`src/rtl/chaser_sequencer.sv`:
```
// LED chaser: steps a WIDTH-bit pattern (rotate left/right, bounce, fill) at a
// programmable rate, with pause/stop control and mode changes deferred to period boundaries.
module chaser_sequencer #(
    parameter int unsigned WIDTH = 8,
    parameter int unsigned SPD_W = 4
) (
    input  logic             clk,
    input  logic             rst,
    input  logic             enable,
    input  logic             stop,
    input  logic             mode_req,
    input  logic [1:0]       mode_sel,
    input  logic [SPD_W-1:0] speed,
    output logic [WIDTH-1:0] leds,
    output logic             busy,
    output logic             mode_ack,
    output logic             cycle_done
);

    typedef enum logic [1:0] {
        IDLE  = 2'd0,
        RUN   = 2'd1,
        PAUSE = 2'd2
    } state_t;

    localparam logic [1:0] MODE_ROTL   = 2'd0;
    localparam logic [1:0] MODE_ROTR   = 2'd1;
    localparam logic [1:0] MODE_BOUNCE = 2'd2;
    localparam logic [1:0] MODE_FILL   = 2'd3;

    state_t           state;
    logic [1:0]       mode;
    logic             pend_valid;
    logic [1:0]       pend_mode;
    logic [SPD_W-1:0] cnt;
    logic             bounce_down;

    logic [WIDTH-1:0] step_leds;
    logic             step_down;
    logic             wrap_c;
    logic             cnt_hit_c;

    function automatic logic [WIDTH-1:0] start_val(input logic [1:0] m);
        logic [WIDTH-1:0] v;
        case (m)
            MODE_ROTR: v = {1'b1, {(WIDTH-1){1'b0}}};
            MODE_FILL: v = '0;
            default:   v = WIDTH'(1);
        endcase
        return v;
    endfunction

    // Next pattern for the active mode; bounce direction flips at either end
    always_comb begin
        step_leds = leds;
        step_down = bounce_down;
        case (mode)
            MODE_ROTL: step_leds = {leds[WIDTH-2:0], leds[WIDTH-1]};
            MODE_ROTR: step_leds = {leds[0], leds[WIDTH-1:1]};
            MODE_BOUNCE: begin
                if (bounce_down) begin
                    step_leds = leds >> 1;
                    if (leds[1]) step_down = 1'b0;
                end else if (leds[WIDTH-1]) begin
                    step_leds = leds >> 1;
                    step_down = 1'b1;
                end else begin
                    step_leds = leds << 1;
                end
            end
            default:   step_leds = (&leds) ? '0 : {leds[WIDTH-2:0], 1'b1};
        endcase
    end

    assign wrap_c    = (step_leds == start_val(mode));
    assign cnt_hit_c = (cnt == speed);

    always_ff @(posedge clk or negedge rst) begin
        if (!rst) begin
            state       <= IDLE;
            mode        <= MODE_ROTL;
            pend_valid  <= 1'b0;
            pend_mode   <= MODE_ROTL;
            cnt         <= '0;
            bounce_down <= 1'b0;
            leds        <= '0;
            busy        <= 1'b0;
            mode_ack    <= 1'b0;
            cycle_done  <= 1'b0;
        end else begin
            mode_ack   <= 1'b0;
            cycle_done <= 1'b0;
            if (stop) begin
                // A request arriving with stop is newer than any pending one
                state       <= IDLE;
                leds        <= '0;
                cnt         <= '0;
                busy        <= 1'b0;
                bounce_down <= 1'b0;
                pend_valid  <= 1'b0;
                if (mode_req) begin
                    mode     <= mode_sel;
                    mode_ack <= 1'b1;
                end else if (pend_valid) begin
                    mode     <= pend_mode;
                    mode_ack <= 1'b1;
                end
            end else if (state == IDLE) begin
                if (mode_req) begin
                    mode     <= mode_sel;
                    mode_ack <= 1'b1;
                end
                if (enable) begin
                    state       <= RUN;
                    busy        <= 1'b1;
                    cnt         <= '0;
                    bounce_down <= 1'b0;
                    leds        <= start_val(mode_req ? mode_sel : mode);
                end
            end else begin
                if (mode_req) begin
                    pend_valid <= 1'b1;
                    pend_mode  <= mode_sel;
                end
                if (!enable) begin
                    state <= PAUSE;
                end else begin
                    state <= RUN;
                    if (!cnt_hit_c) begin
                        cnt <= cnt + SPD_W'(1);
                    end else begin
                        cnt <= '0;
                        if (wrap_c) cycle_done <= 1'b1;
                        if (wrap_c && pend_valid) begin
                            // Old pending applies now; a same-cycle request stays pending
                            mode        <= pend_mode;
                            mode_ack    <= 1'b1;
                            leds        <= start_val(pend_mode);
                            bounce_down <= 1'b0;
                            pend_valid  <= mode_req;
                        end else begin
                            leds        <= step_leds;
                            bounce_down <= step_down;
                        end
                    end
                end
            end
        end
    end

endmodule

```
`config.mk`:
```
export PLATFORM = ihp-sg13g2
export DESIGN_NAME = chaser_sequencer
export DESIGN_NICKNAME = d
export VERILOG_FILES = /design/src/rtl/chaser_sequencer.sv
export SDC_FILE = /design/constraint.sdc
export NUM_CORES = 1
export LEC_CHECK = 0
export ABC_AREA = 1
export BUFFER_PORTS_ARGS = -buffer_cell sg13g2_buf_1
export CAP_MARGIN = 25
export CELL_PAD_IN_SITES_DETAIL_PLACEMENT = 1
export CELL_PAD_IN_SITES_GLOBAL_PLACEMENT = 2
export CORE_MARGIN = 25
export CORE_UTILIZATION = 30
export CTS_BUF_LIST = sg13g2_buf_4
export CTS_CLUSTER_DIAMETER = 30
export DETAILED_ROUTE_END_ITERATION = 8
export GPL_TIMING_DRIVEN = 0
export PLACE_DENSITY_LB_ADDON = 0.05
export SKIP_CTS_REPAIR_TIMING = 1
export SYNTH_ARGS = -nofsm -noshare
export SYNTH_HDL_FRONTEND = slang
export SYNTH_SLANG_ARGS = --single-unit
```
`constraint.sdc`:
```
create_clock -name clk -period 1.1 [get_ports clk]
set_input_delay 0.055 -clock clk [delete_from_list [all_inputs] [get_ports clk]]
set_output_delay 0.055 -clock clk [all_outputs]
set_load 0.01 [all_outputs]
```
==> results of run 1 <==
[routing by layer]
layer	vias to the layer above	part of all wire	global-route usage
Metal5	-	0	0
Metal1	805	-	-
Metal2	684	0.56	0.0997
Metal4	0	0.020	0
Metal3	18	0.42	0.0658
[state kept, by name, indices dropped and copies added, names as in the netlist]
register,count
pend_mode,2
state,2
leds,8
cnt,4
pend_valid,1
mode,2
cycle_done,1
busy,1
mode_ack,1
bounce_down,1
[final timing paths]
check                                  from  cells past startpoint      endpoint
worst min register to register         busy                      2          busy
worst max-delay path                leds[7]                     13       mode[0]
worst max register to register      leds[7]                     13       mode[0]
worst min-delay path            mode_sel[1]                      2  pend_mode[1]
min in group asynchronous               rst                      2       mode[0]
max in group asynchronous               rst                      3       leds[7]
[power breakdown]
part / switching, mW / internal (mW)
clock: 0.194 / 0.176
sequential: 0.0624 / 1.27
combinational: 0.362 / 0.302
[cell type report]
cell class / instances / area, sq um / share of cell area
multi-input cells: 146 / 1400 / 0.410
flip-flops and latches: 23 / 1150 / 0.338
repair buffers: 72 / 552 / 0.162
inverters: 24 / 134 / 0.0394
plain buffers: 4 / 85.3 / 0.0250
clock buffers: 5 / 72.6 / 0.0213
clock inverters: 3 / 16.3 / 0.00479
[worst max-delay path, cell delays in order, from the launching register on]
cell and delay [ns]:
dfrbpq_2 0.23, inv_1 0.08, a21oi_1 0.12, nand2_2 0.12
buf_2 0.11, nand2_2 0.04, nand2_2 0.05, nor2_2 0.05
nand2_2 0.05, nor2b_2 0.10, nand2_2 0.10, nand2_2 0.04
nand2_2 0.09, o21ai_1 0.11
[cell families after synthesis]
group	after synthesis	synth area share
simple gates	107	0.340
flops	23	0.421
buf+inv	28	0.0801
compound gates	30	0.107
xor+xnor	7	0.0380
mux	2	0.0136
[per-stage QoR]
| stage | area (sq um) | power [mW] | instances | setup slack, ns | hold slack [ns] |
|---|---|---|---|---|---|
| detailed placement | 2890 | 1.85 | 223 | -0.354 | 0.266 |
| finish | 3410 | 2.36 | 277 | -0.333 | 0.0601 |
| floorplan | 2700 | 1.70 | 197 | -0.0849 | 0.147 |
| global route | 3410 | 2.50 | 277 | -0.470 | 0.0526 |
| CTS | 2980 | 2.22 | 231 | -0.390 | 0.0582 |
| global placement | 2840 | 1.84 | 216 | -0.332 | 0.194 |
[cells in the mapped netlist (2+ instances only)]
cell      number
a21o_1         2
a21oi_1        9
buf_1          2
dfrbpq_1      23
inv_1         24
mux2_1         2
nand2_1       39
nand2_2       12
nand2b_1       4
nand3_1       12
nor2_1        24
nor2_2         6
nor2b_2        2
nor3_1         5
o21ai_1       17
xnor2_1        6
==> flow_summary.json, run 1 <==
{
  "outcome": "finished with violations",
  "failed_checks": "setup timing",
  "period_minus_slack_ns": 1.43,
  "fp-row-count": 24,
  "yosys.area.top_type_share": 0.421,
  "clock-sinks": 23,
  "drtIter0Drc": 63,
  "layout_commonest_cell": "buf_1",
  "path_class": "reg2reg",
  "leakage_nw": 305,
  "num_vias": 1507,
  "antennaDiodeCount": 0,
  "grt_pass1_vias": 1535,
  "cts_buffers": 5,
  "routed_wl_mm": 6.61,
  "ys_types": 24,
  "wl_metal3_mm": 2.79,
  "viasPerCell": 5.44,
  "crit_fanout": 6,
  "ys.flop_type": "dfrbpq_1",
  "setup_slack_ns": -0.333,
  "hpwlAfterDp_mm": 4.87,
  "place_congestion": 0.501,
  "drv_fanout": 0,
  "clock_latency_ns": 0.19,
  "hold_viol": 0,
  "r2r_slack_ns": -0.33,
  "max_freq_mhz": 698,
  "cap_violations": 0,
  "syn_to_final_growth_pct": 27.5,
  "synthesis.nets": 208,
  "drv_slew": 0,
  "clk_pin_slew_ns": 0.05,
  "wirelength_metal2_mm": 3.69,
  "finalSetupViolations": 12,
  "grt_first_pass_wirelength_mm": 9.68,
  "vdd_drop_max_mv": 11.9,
  "grt_max_degree": 9,
  "core_area_sq_um": 8490,
  "totalNegativeSetupSlack_ns": -2.46,
  "io_buffers": 19,
  "synth-warning-count": 1,
  "cellPowerDensity_nw_per_um2": 693,
  "die_h_microns": 144,
  "final_net_count": 287,
  "nWellTaps": 0,
  "post-route-period-util": 1.30,
  "ios": 22,
  "syn-instance-count": 197,
  "wire_per_inst_microns": 23.9,
  "cp-start-kind": "flop",
  "worst_ep_required_time_ns": 1.16,
  "clockBufferDepth": 2,
  "die_x_microns": 144,
  "fin_worst_skew_ns": 0.00326,
  "drive_above_1_share": 0.242,
  "root_buffer": "buf_4",
  "worst_pin_slew_ns": 0.253,
  "antenna_found_initial": 0,
  "slew_headroom": 0.899,
  "die_area_sq_um": 20900,
  "cp_data_arrival_time_ns": 1.50,
  "fillers": 651,
  "final_util": 0.402,
  "firstDrtPassIters": 4,
  "grt.total_usage": 0.0404,
  "cts_max_level": 2,
  "synth_top_area_cell": "dfrbpq_1",
  "synth-seq-area-share": 0.421,
  "rsz0062_at_grt": "yes",
  "drt.antenna.violating_nets": 0,
  "wl_metal4_microns": 129,
  "hp-class": "in2reg",
  "start_util": 0.315,
  "drc": 0,
  "layout_common_cells": "buf_1 (68), nand2_1 (28), inv_1 (25)",
  "synth_area_leaders": "dfrbpq_1 (42%), nand2_1 (11%), nor2_1 (6.5%)",
  "grt_overflow": 0,
  "syn-cell-area_sq_um": 2670,
  "ys_seq_elements": 23,
  "avgSynthCellArea_sq_um": 13.6,
  "cts_tree": "done",
  "endpoint_kind": "flop"
}
Note: power is estimated with default switching activity, not from simulation.
==> run 2: changes to the inputs <==
--- a/config.mk
+++ b/config.mk
@@ -12,7 +12,6 @@
 export CELL_PAD_IN_SITES_GLOBAL_PLACEMENT = 2
 export CORE_MARGIN = 25
 export CORE_UTILIZATION = 30
-export CTS_BUF_LIST = sg13g2_buf_4
 export CTS_CLUSTER_DIAMETER = 30
 export DETAILED_ROUTE_END_ITERATION = 8
 export GPL_TIMING_DRIVEN = 0
==> run 2 against run 1 <==
Against the previous run:
- the run still ends with setup timing unresolved
- design area down 0.53%
- wire length up 0.18%
- sequential power about the same
- largest power group unchanged
- cell count down 1.1%
- total power up 0.30%
- sequential share of layout area up 0.18 points
- largest cell class unchanged
- clock power up 4%
- global-route usage about the same
==> flow_summary.json, run 2 (synthesized netlist as in run 1, its figures left out) <==
{
  "cts_buffers": 5,
  "hold_viol": 0,
  "routed_wl_mm": 6.62,
  "grt_overflow": 0,
  "post-route-period-util": 1.29,
  "vdd_drop_max_mv": 11.9,
  "drc": 0,
  "clock_latency_ns": 0.19,
  "endpoint_kind": "flop",
  "nWellTaps": 0,
  "crit_fanout": 5,
  "layout_commonest_cell": "buf_1",
  "drtIter0Drc": 48,
  "finalSetupViolations": 12,
  "root_buffer": "buf_4",
  "cellPowerDensity_nw_per_um2": 699,
  "grt_max_degree": 9,
  "ios": 22,
  "grt_first_pass_wirelength_mm": 9.69,
  "clk_pin_slew_ns": 0.05,
  "core_area_sq_um": 8490,
  "drv_fanout": 0,
  "hold_depth": 2,
  "cap_violations": 0,
  "fin_worst_skew_ns": 0.00376,
  "failed_checks": "setup timing",
  "viasPerCell": 5.43,
  "wl_metal4_microns": 12,
  "layout_common_cells": "buf_1 (67), nand2_1 (29), inv_1 (23)",
  "io_buffers": 19,
  "clock-sinks": 23,
  "outcome": "finished with violations",
  "final_net_count": 284,
  "grt.total_usage": 0.0405,
  "fp-row-count": 24,
  "reg2reg_to": "mode[0]",
  "worst_ep_required_time_ns": 1.16,
  "reg2reg_depth": 15,
  "r2r_start": "leds[3]",
  "fillers": 654,
  "place_ws_ns": -0.354,
  "cp_data_arrival_time_ns": 1.49,
  "rsz0062_at_grt": "yes",
  "hp-class": "in2reg",
  "drv_slew": 0,
  "hold_start": "mode_sel[1]",
  "min_to": "pend_mode[1]",
  "antennaDiodeCount": 0,
  "wirelength_metal2_mm": 3.81,
  "largest_reg_flops": 8,
  "drive_above_1_share": 0.245,
  "period_minus_slack_ns": 1.42,
  "num_vias": 1488,
  "grt_pass1_vias": 1536,
  "final_util": 0.400,
  "cp-start-kind": "flop",
  "max_freq_mhz": 703,
  "antenna_found_initial": 0,
  "top_regs": "leds (8), cnt (4)",
  "die_h_microns": 144,
  "wl_metal3_mm": 2.80,
  "die_x_microns": 144,
  "setup_slack_ns": -0.322,
  "start_util": 0.315,
  "cts_max_level": 2,
  "clockBufferDepth": 2,
  "cts_tree": "done",
  "slew_headroom": 0.900,
  "die_area_sq_um": 20900,
  "r2r_slack_ns": -0.32,
  "syn_to_final_growth_pct": 26.9,
  "wire_per_inst_microns": 24.2,
  "worst_pin_slew_ns": 0.250,
  "top_register": "leds",
  "drt.antenna.violating_nets": 0,
  "hpwlAfterDp_mm": 4.87,
  "path_class": "reg2reg",
  "place_congestion": 0.501,
  "leakage_nw": 305,
  "firstDrtPassIters": 3
}
-- run 2: final cells by class --
cell class,count,area [sq um],area share
Buffer,4,85.3,0.0251
Clock buffer,7,87.1,0.0257
Clock inverter,1,5.44,0.00160
Inverter,24,134,0.0396
Multi-Input combinational cell,146,1400,0.412
Sequential cell,23,1150,0.340
Timing Repair Buffer,69,530,0.156
-- run 2: stage by stage --
stage | hold slack, ns | instances | setup TNS (ns) | power (mW) | instance area [sq um]
floorplan | 0.147 | 197 | -0.395 | 1.70 | 2700
global placement | 0.194 | 216 | -4.38 | 1.84 | 2840
detailed placement | 0.266 | 223 | -4.64 | 1.85 | 2890
CTS | 0.0582 | 231 | -5.03 | 2.24 | 2980
global route | 0.0528 | 274 | -4.33 | 2.51 | 3390
finish | 0.0614 | 274 | -2.41 | 2.37 | 3390
-- run 2: how the worst max path moves through the flow --
stage,from,end,slack (ns),cells past startpoint
after floorplan,mode[0],mode[1],-0.08,12
after global placement,cnt[2],leds[2],-0.33,9
after detailed placement,cnt[1],leds[3],-0.35,9
after CTS,cnt[1],leds[3],-0.39,9
after global routing,leds[2],mode[0],-0.45,15
final,leds[3],mode[0],-0.32,15
-- run 2: metal layers --
metal / up-vias / GRT usage / part of all wire
Metal1: 800 / - / -
Metal2: 684 / 0.100 / 0.58
Metal3: 4 / 0.0658 / 0.42
Metal4: 0 / 0 / 0.0018
Metal5: - / 0 / 0
-- run 2: power breakdown --
group | internal (mW) | total [mW] | switching (mW)
Combinational | 0.297 | 0.659 | 0.362
Sequential | 1.27 | 1.33 | 0.0619
Clock | 0.191 | 0.384 | 0.193
Total | 1.75 | 2.37 | 0.617
-- run 2: worst max-delay path, stage by stage (launching register included) --
cell and delay [ns]:
dfrbpq_2 0.22, nand2_2 0.06, nor2_2 0.06, nand2_2 0.06, nand2_2 0.05, nand2_2 0.10, buf_2 0.11, nand2_2 0.04
nand2_2 0.05, nor2_2 0.05, nand2_2 0.05, nor2b_2 0.10, nand2_2 0.10, nand2_2 0.04, nand2_2 0.09, o21ai_1 0.11
==> run 3: changes to the inputs <==
--- a/config.mk
+++ b/config.mk
@@ -11,7 +11,7 @@
 export CELL_PAD_IN_SITES_DETAIL_PLACEMENT = 1
 export CELL_PAD_IN_SITES_GLOBAL_PLACEMENT = 2
 export CORE_MARGIN = 25
-export CORE_UTILIZATION = 30
+export CORE_UTILIZATION = 32
 export CTS_CLUSTER_DIAMETER = 30
 export DETAILED_ROUTE_END_ITERATION = 8
 export GPL_TIMING_DRIVEN = 0
==> run 3 against run 2 <==
Against the previous run:
- hold slack worse by 0.0025 ns
- wire length down 1.0%
- sequential power about the same
- critical path depth down 2
- global-route usage up 0.25 points
- die area down 4.1%
- sequential share of layout area up 0.74 points
- the run still ends with setup timing unresolved
- clock power up 4%
- register-to-register slack worse by 0.04 ns
- largest power group unchanged
==> flow_summary.json, run 3 (synthesized netlist as in run 1, its figures left out) <==
{
  "outcome": "finished with violations",
  "failed_checks": "setup timing",
  "power.internal_mw": 1.73,
  "critical_path.startpoint": "leds[7]",
  "period_minus_slack_ns": 1.46,
  "drive_above_1_share": 0.237,
  "cp_data_arrival_time_ns": 1.53,
  "placed_cell_area_sq_um": 2890,
  "drv_fanout": 0,
  "viasPerCell": 5.45,
  "drv_slew": 0,
  "grt_max_degree": 9,
  "start_util": 0.339,
  "io_buffers": 19,
  "p_switching_mw": 0.626,
  "slowest_delay_ns": 0.23,
  "finalSetupViolations": 14,
  "hold_depth": 2,
  "slowest_stage": "dfrbpq_2",
  "report.power.total_mw": 2.36,
  "fin_worst_skew_ns": 0.00681,
  "drtIter0Drc": 62,
  "layout_commonest_cell": "buf_1",
  "hpwlAfterDp_mm": 4.84,
  "routed_wl_mm": 6.56,
  "hold_viol": 0,
  "top_regs": "leds (8), cnt (4)",
  "vdd_drop_max_mv": 8.84,
  "wire_per_inst_microns": 24.7,
  "top_usage_layer": "Metal2",
  "firstDrtPassIters": 4,
  "slew_headroom": 0.898,
  "reg2reg_to": "leds[7]",
  "place_ws_ns": -0.358,
  "reg2reg_depth": 13,
  "grt_overflow": 0,
  "crit_path_end": "leds[7]",
  "worst_ep_required_time_ns": 1.17,
  "largest_reg_flops": 8,
  "die_area_sq_um": 20000,
  "clock-sinks": 23,
  "path_cells": "inv_1, a21oi_1, nand2_2, nand2_1, nand2_2, nor2_2, nand2_2, nor2b_2, nand2_2, buf_1, nand2_1, nand3_1, a21oi_1",
  "cts_buffers": 5,
  "drc": 0,
  "totalNegativeSetupSlack_ns": -2.72,
  "grt_pass1_vias": 1483,
  "setup_slack_ns": -0.359,
  "grt.total_usage": 0.0430,
  "cp_common_cell": "nand2_2",
  "path_depth": 13,
  "power_frac_comb": 0.265,
  "cellPowerDensity_nw_per_um2": 710,
  "drt.antenna.violating_nets": 0,
  "grt_first_pass_wirelength_mm": 9.49,
  "crit_fanout": 7,
  "swShare": 0.265,
  "cp-start-kind": "flop",
  "path_class": "reg2reg",
  "use_metal3": 0.0648,
  "hold_start": "mode_sel[1]",
  "clockBufferDepth": 2,
  "hp-class": "in2reg",
  "root_buffer": "buf_4",
  "clk_pin_slew_ns": 0.05,
  "cts_max_level": 2,
  "die_h_microns": 141,
  "grt_use_metal2": 0.113,
  "antenna_found_initial": 0,
  "finalHoldWorstSlack_ns": 0.0589,
  "cp_top_family": "simple AND/OR/NAND/NOR gates",
  "final_area_sq_um": 3320,
  "core_area_sq_um": 7890,
  "antennaDiodeCount": 0,
  "place_congestion": 0.487,
  "clock_latency_ns": 0.20,
  "fp-row-count": 23,
  "worst_pin_slew_ns": 0.255,
  "num_vias": 1449,
  "final_net_count": 276,
  "ios": 22,
  "rsz0062_at_grt": "yes",
  "r2r_slack_ns": -0.36,
  "leakage_nw": 271,
  "r2r_start": "leds[7]",
  "cts_tree": "done",
  "endpoint_kind": "flop",
  "critPathBufInv": 2,
  "syn_to_final_growth_pct": 24.2,
  "post-route-period-util": 1.33,
  "power_frac_clock": 0.170,
  "top_register": "leds",
  "die_x_microns": 141,
  "nWellTaps": 0,
  "layout_common_cells": "buf_1 (62), nand2_1 (30), inv_1 (23)",
  "max_freq_mhz": 685,
  "cap_violations": 0,
  "p_seq_frac": 0.565,
  "use_metal4": 0
}
run 3: cell count changes in the layout (fill, tap and decap cells not counted), sizes merged:
cell / delta
buf: -8
run 3: worst min path at each step:
stage                               to  slack (ns)
final                     pend_mode[1]        0.06
after floorplan            bounce_down        0.15
after CTS                 pend_mode[1]        0.06
after global placement        state[0]        0.19
after global routing      pend_mode[1]        0.07
after detailed placement  pend_mode[1]        0.27
run 3: layout make-up:
class                           count  area (sq um)
Fill cell                         612          4570
Multi-Input combinational cell    146          1400
Sequential cell                    23          1150
Timing Repair Buffer               61           461
Inverter                           24           134
Clock buffer                        7          87.1
Buffer                              4          85.3
Clock inverter                      1          5.44
run 3: power by group through the flow:
| stage | logic [mW] | clock network, mW | registers [mW] |
|---|---|---|---|
| 2_1_floorplan | 0.370 | 0 | 1.33 |
| 3_3_place_gp | 0.489 | 0 | 1.34 |
| 3_5_place_dp | 0.503 | 0 | 1.35 |
| 4_1_cts | 0.506 | 0.412 | 1.33 |
| 5_1_grt | 0.694 | 0.447 | 1.34 |
| 6_report | 0.625 | 0.400 | 1.33 |
run 3: through the flow:
step | cells | utilization
detailed placement | 223 | 0.366
CTS | 231 | 0.378
global route | 266 | 0.421
finish | 266 | 0.421
global placement | 216 | 0.360
floorplan | 197 | -
run 3: layer usage:
metal / routed length (microns) / part of all wire / vias to the layer above
Metal5: 0 / 0 / -
Metal3: 2700 / 0.41 / 2
Metal2: 3850 / 0.59 / 664
Metal4: 4 / 0.00061 / 0
Metal1: - / - / 783
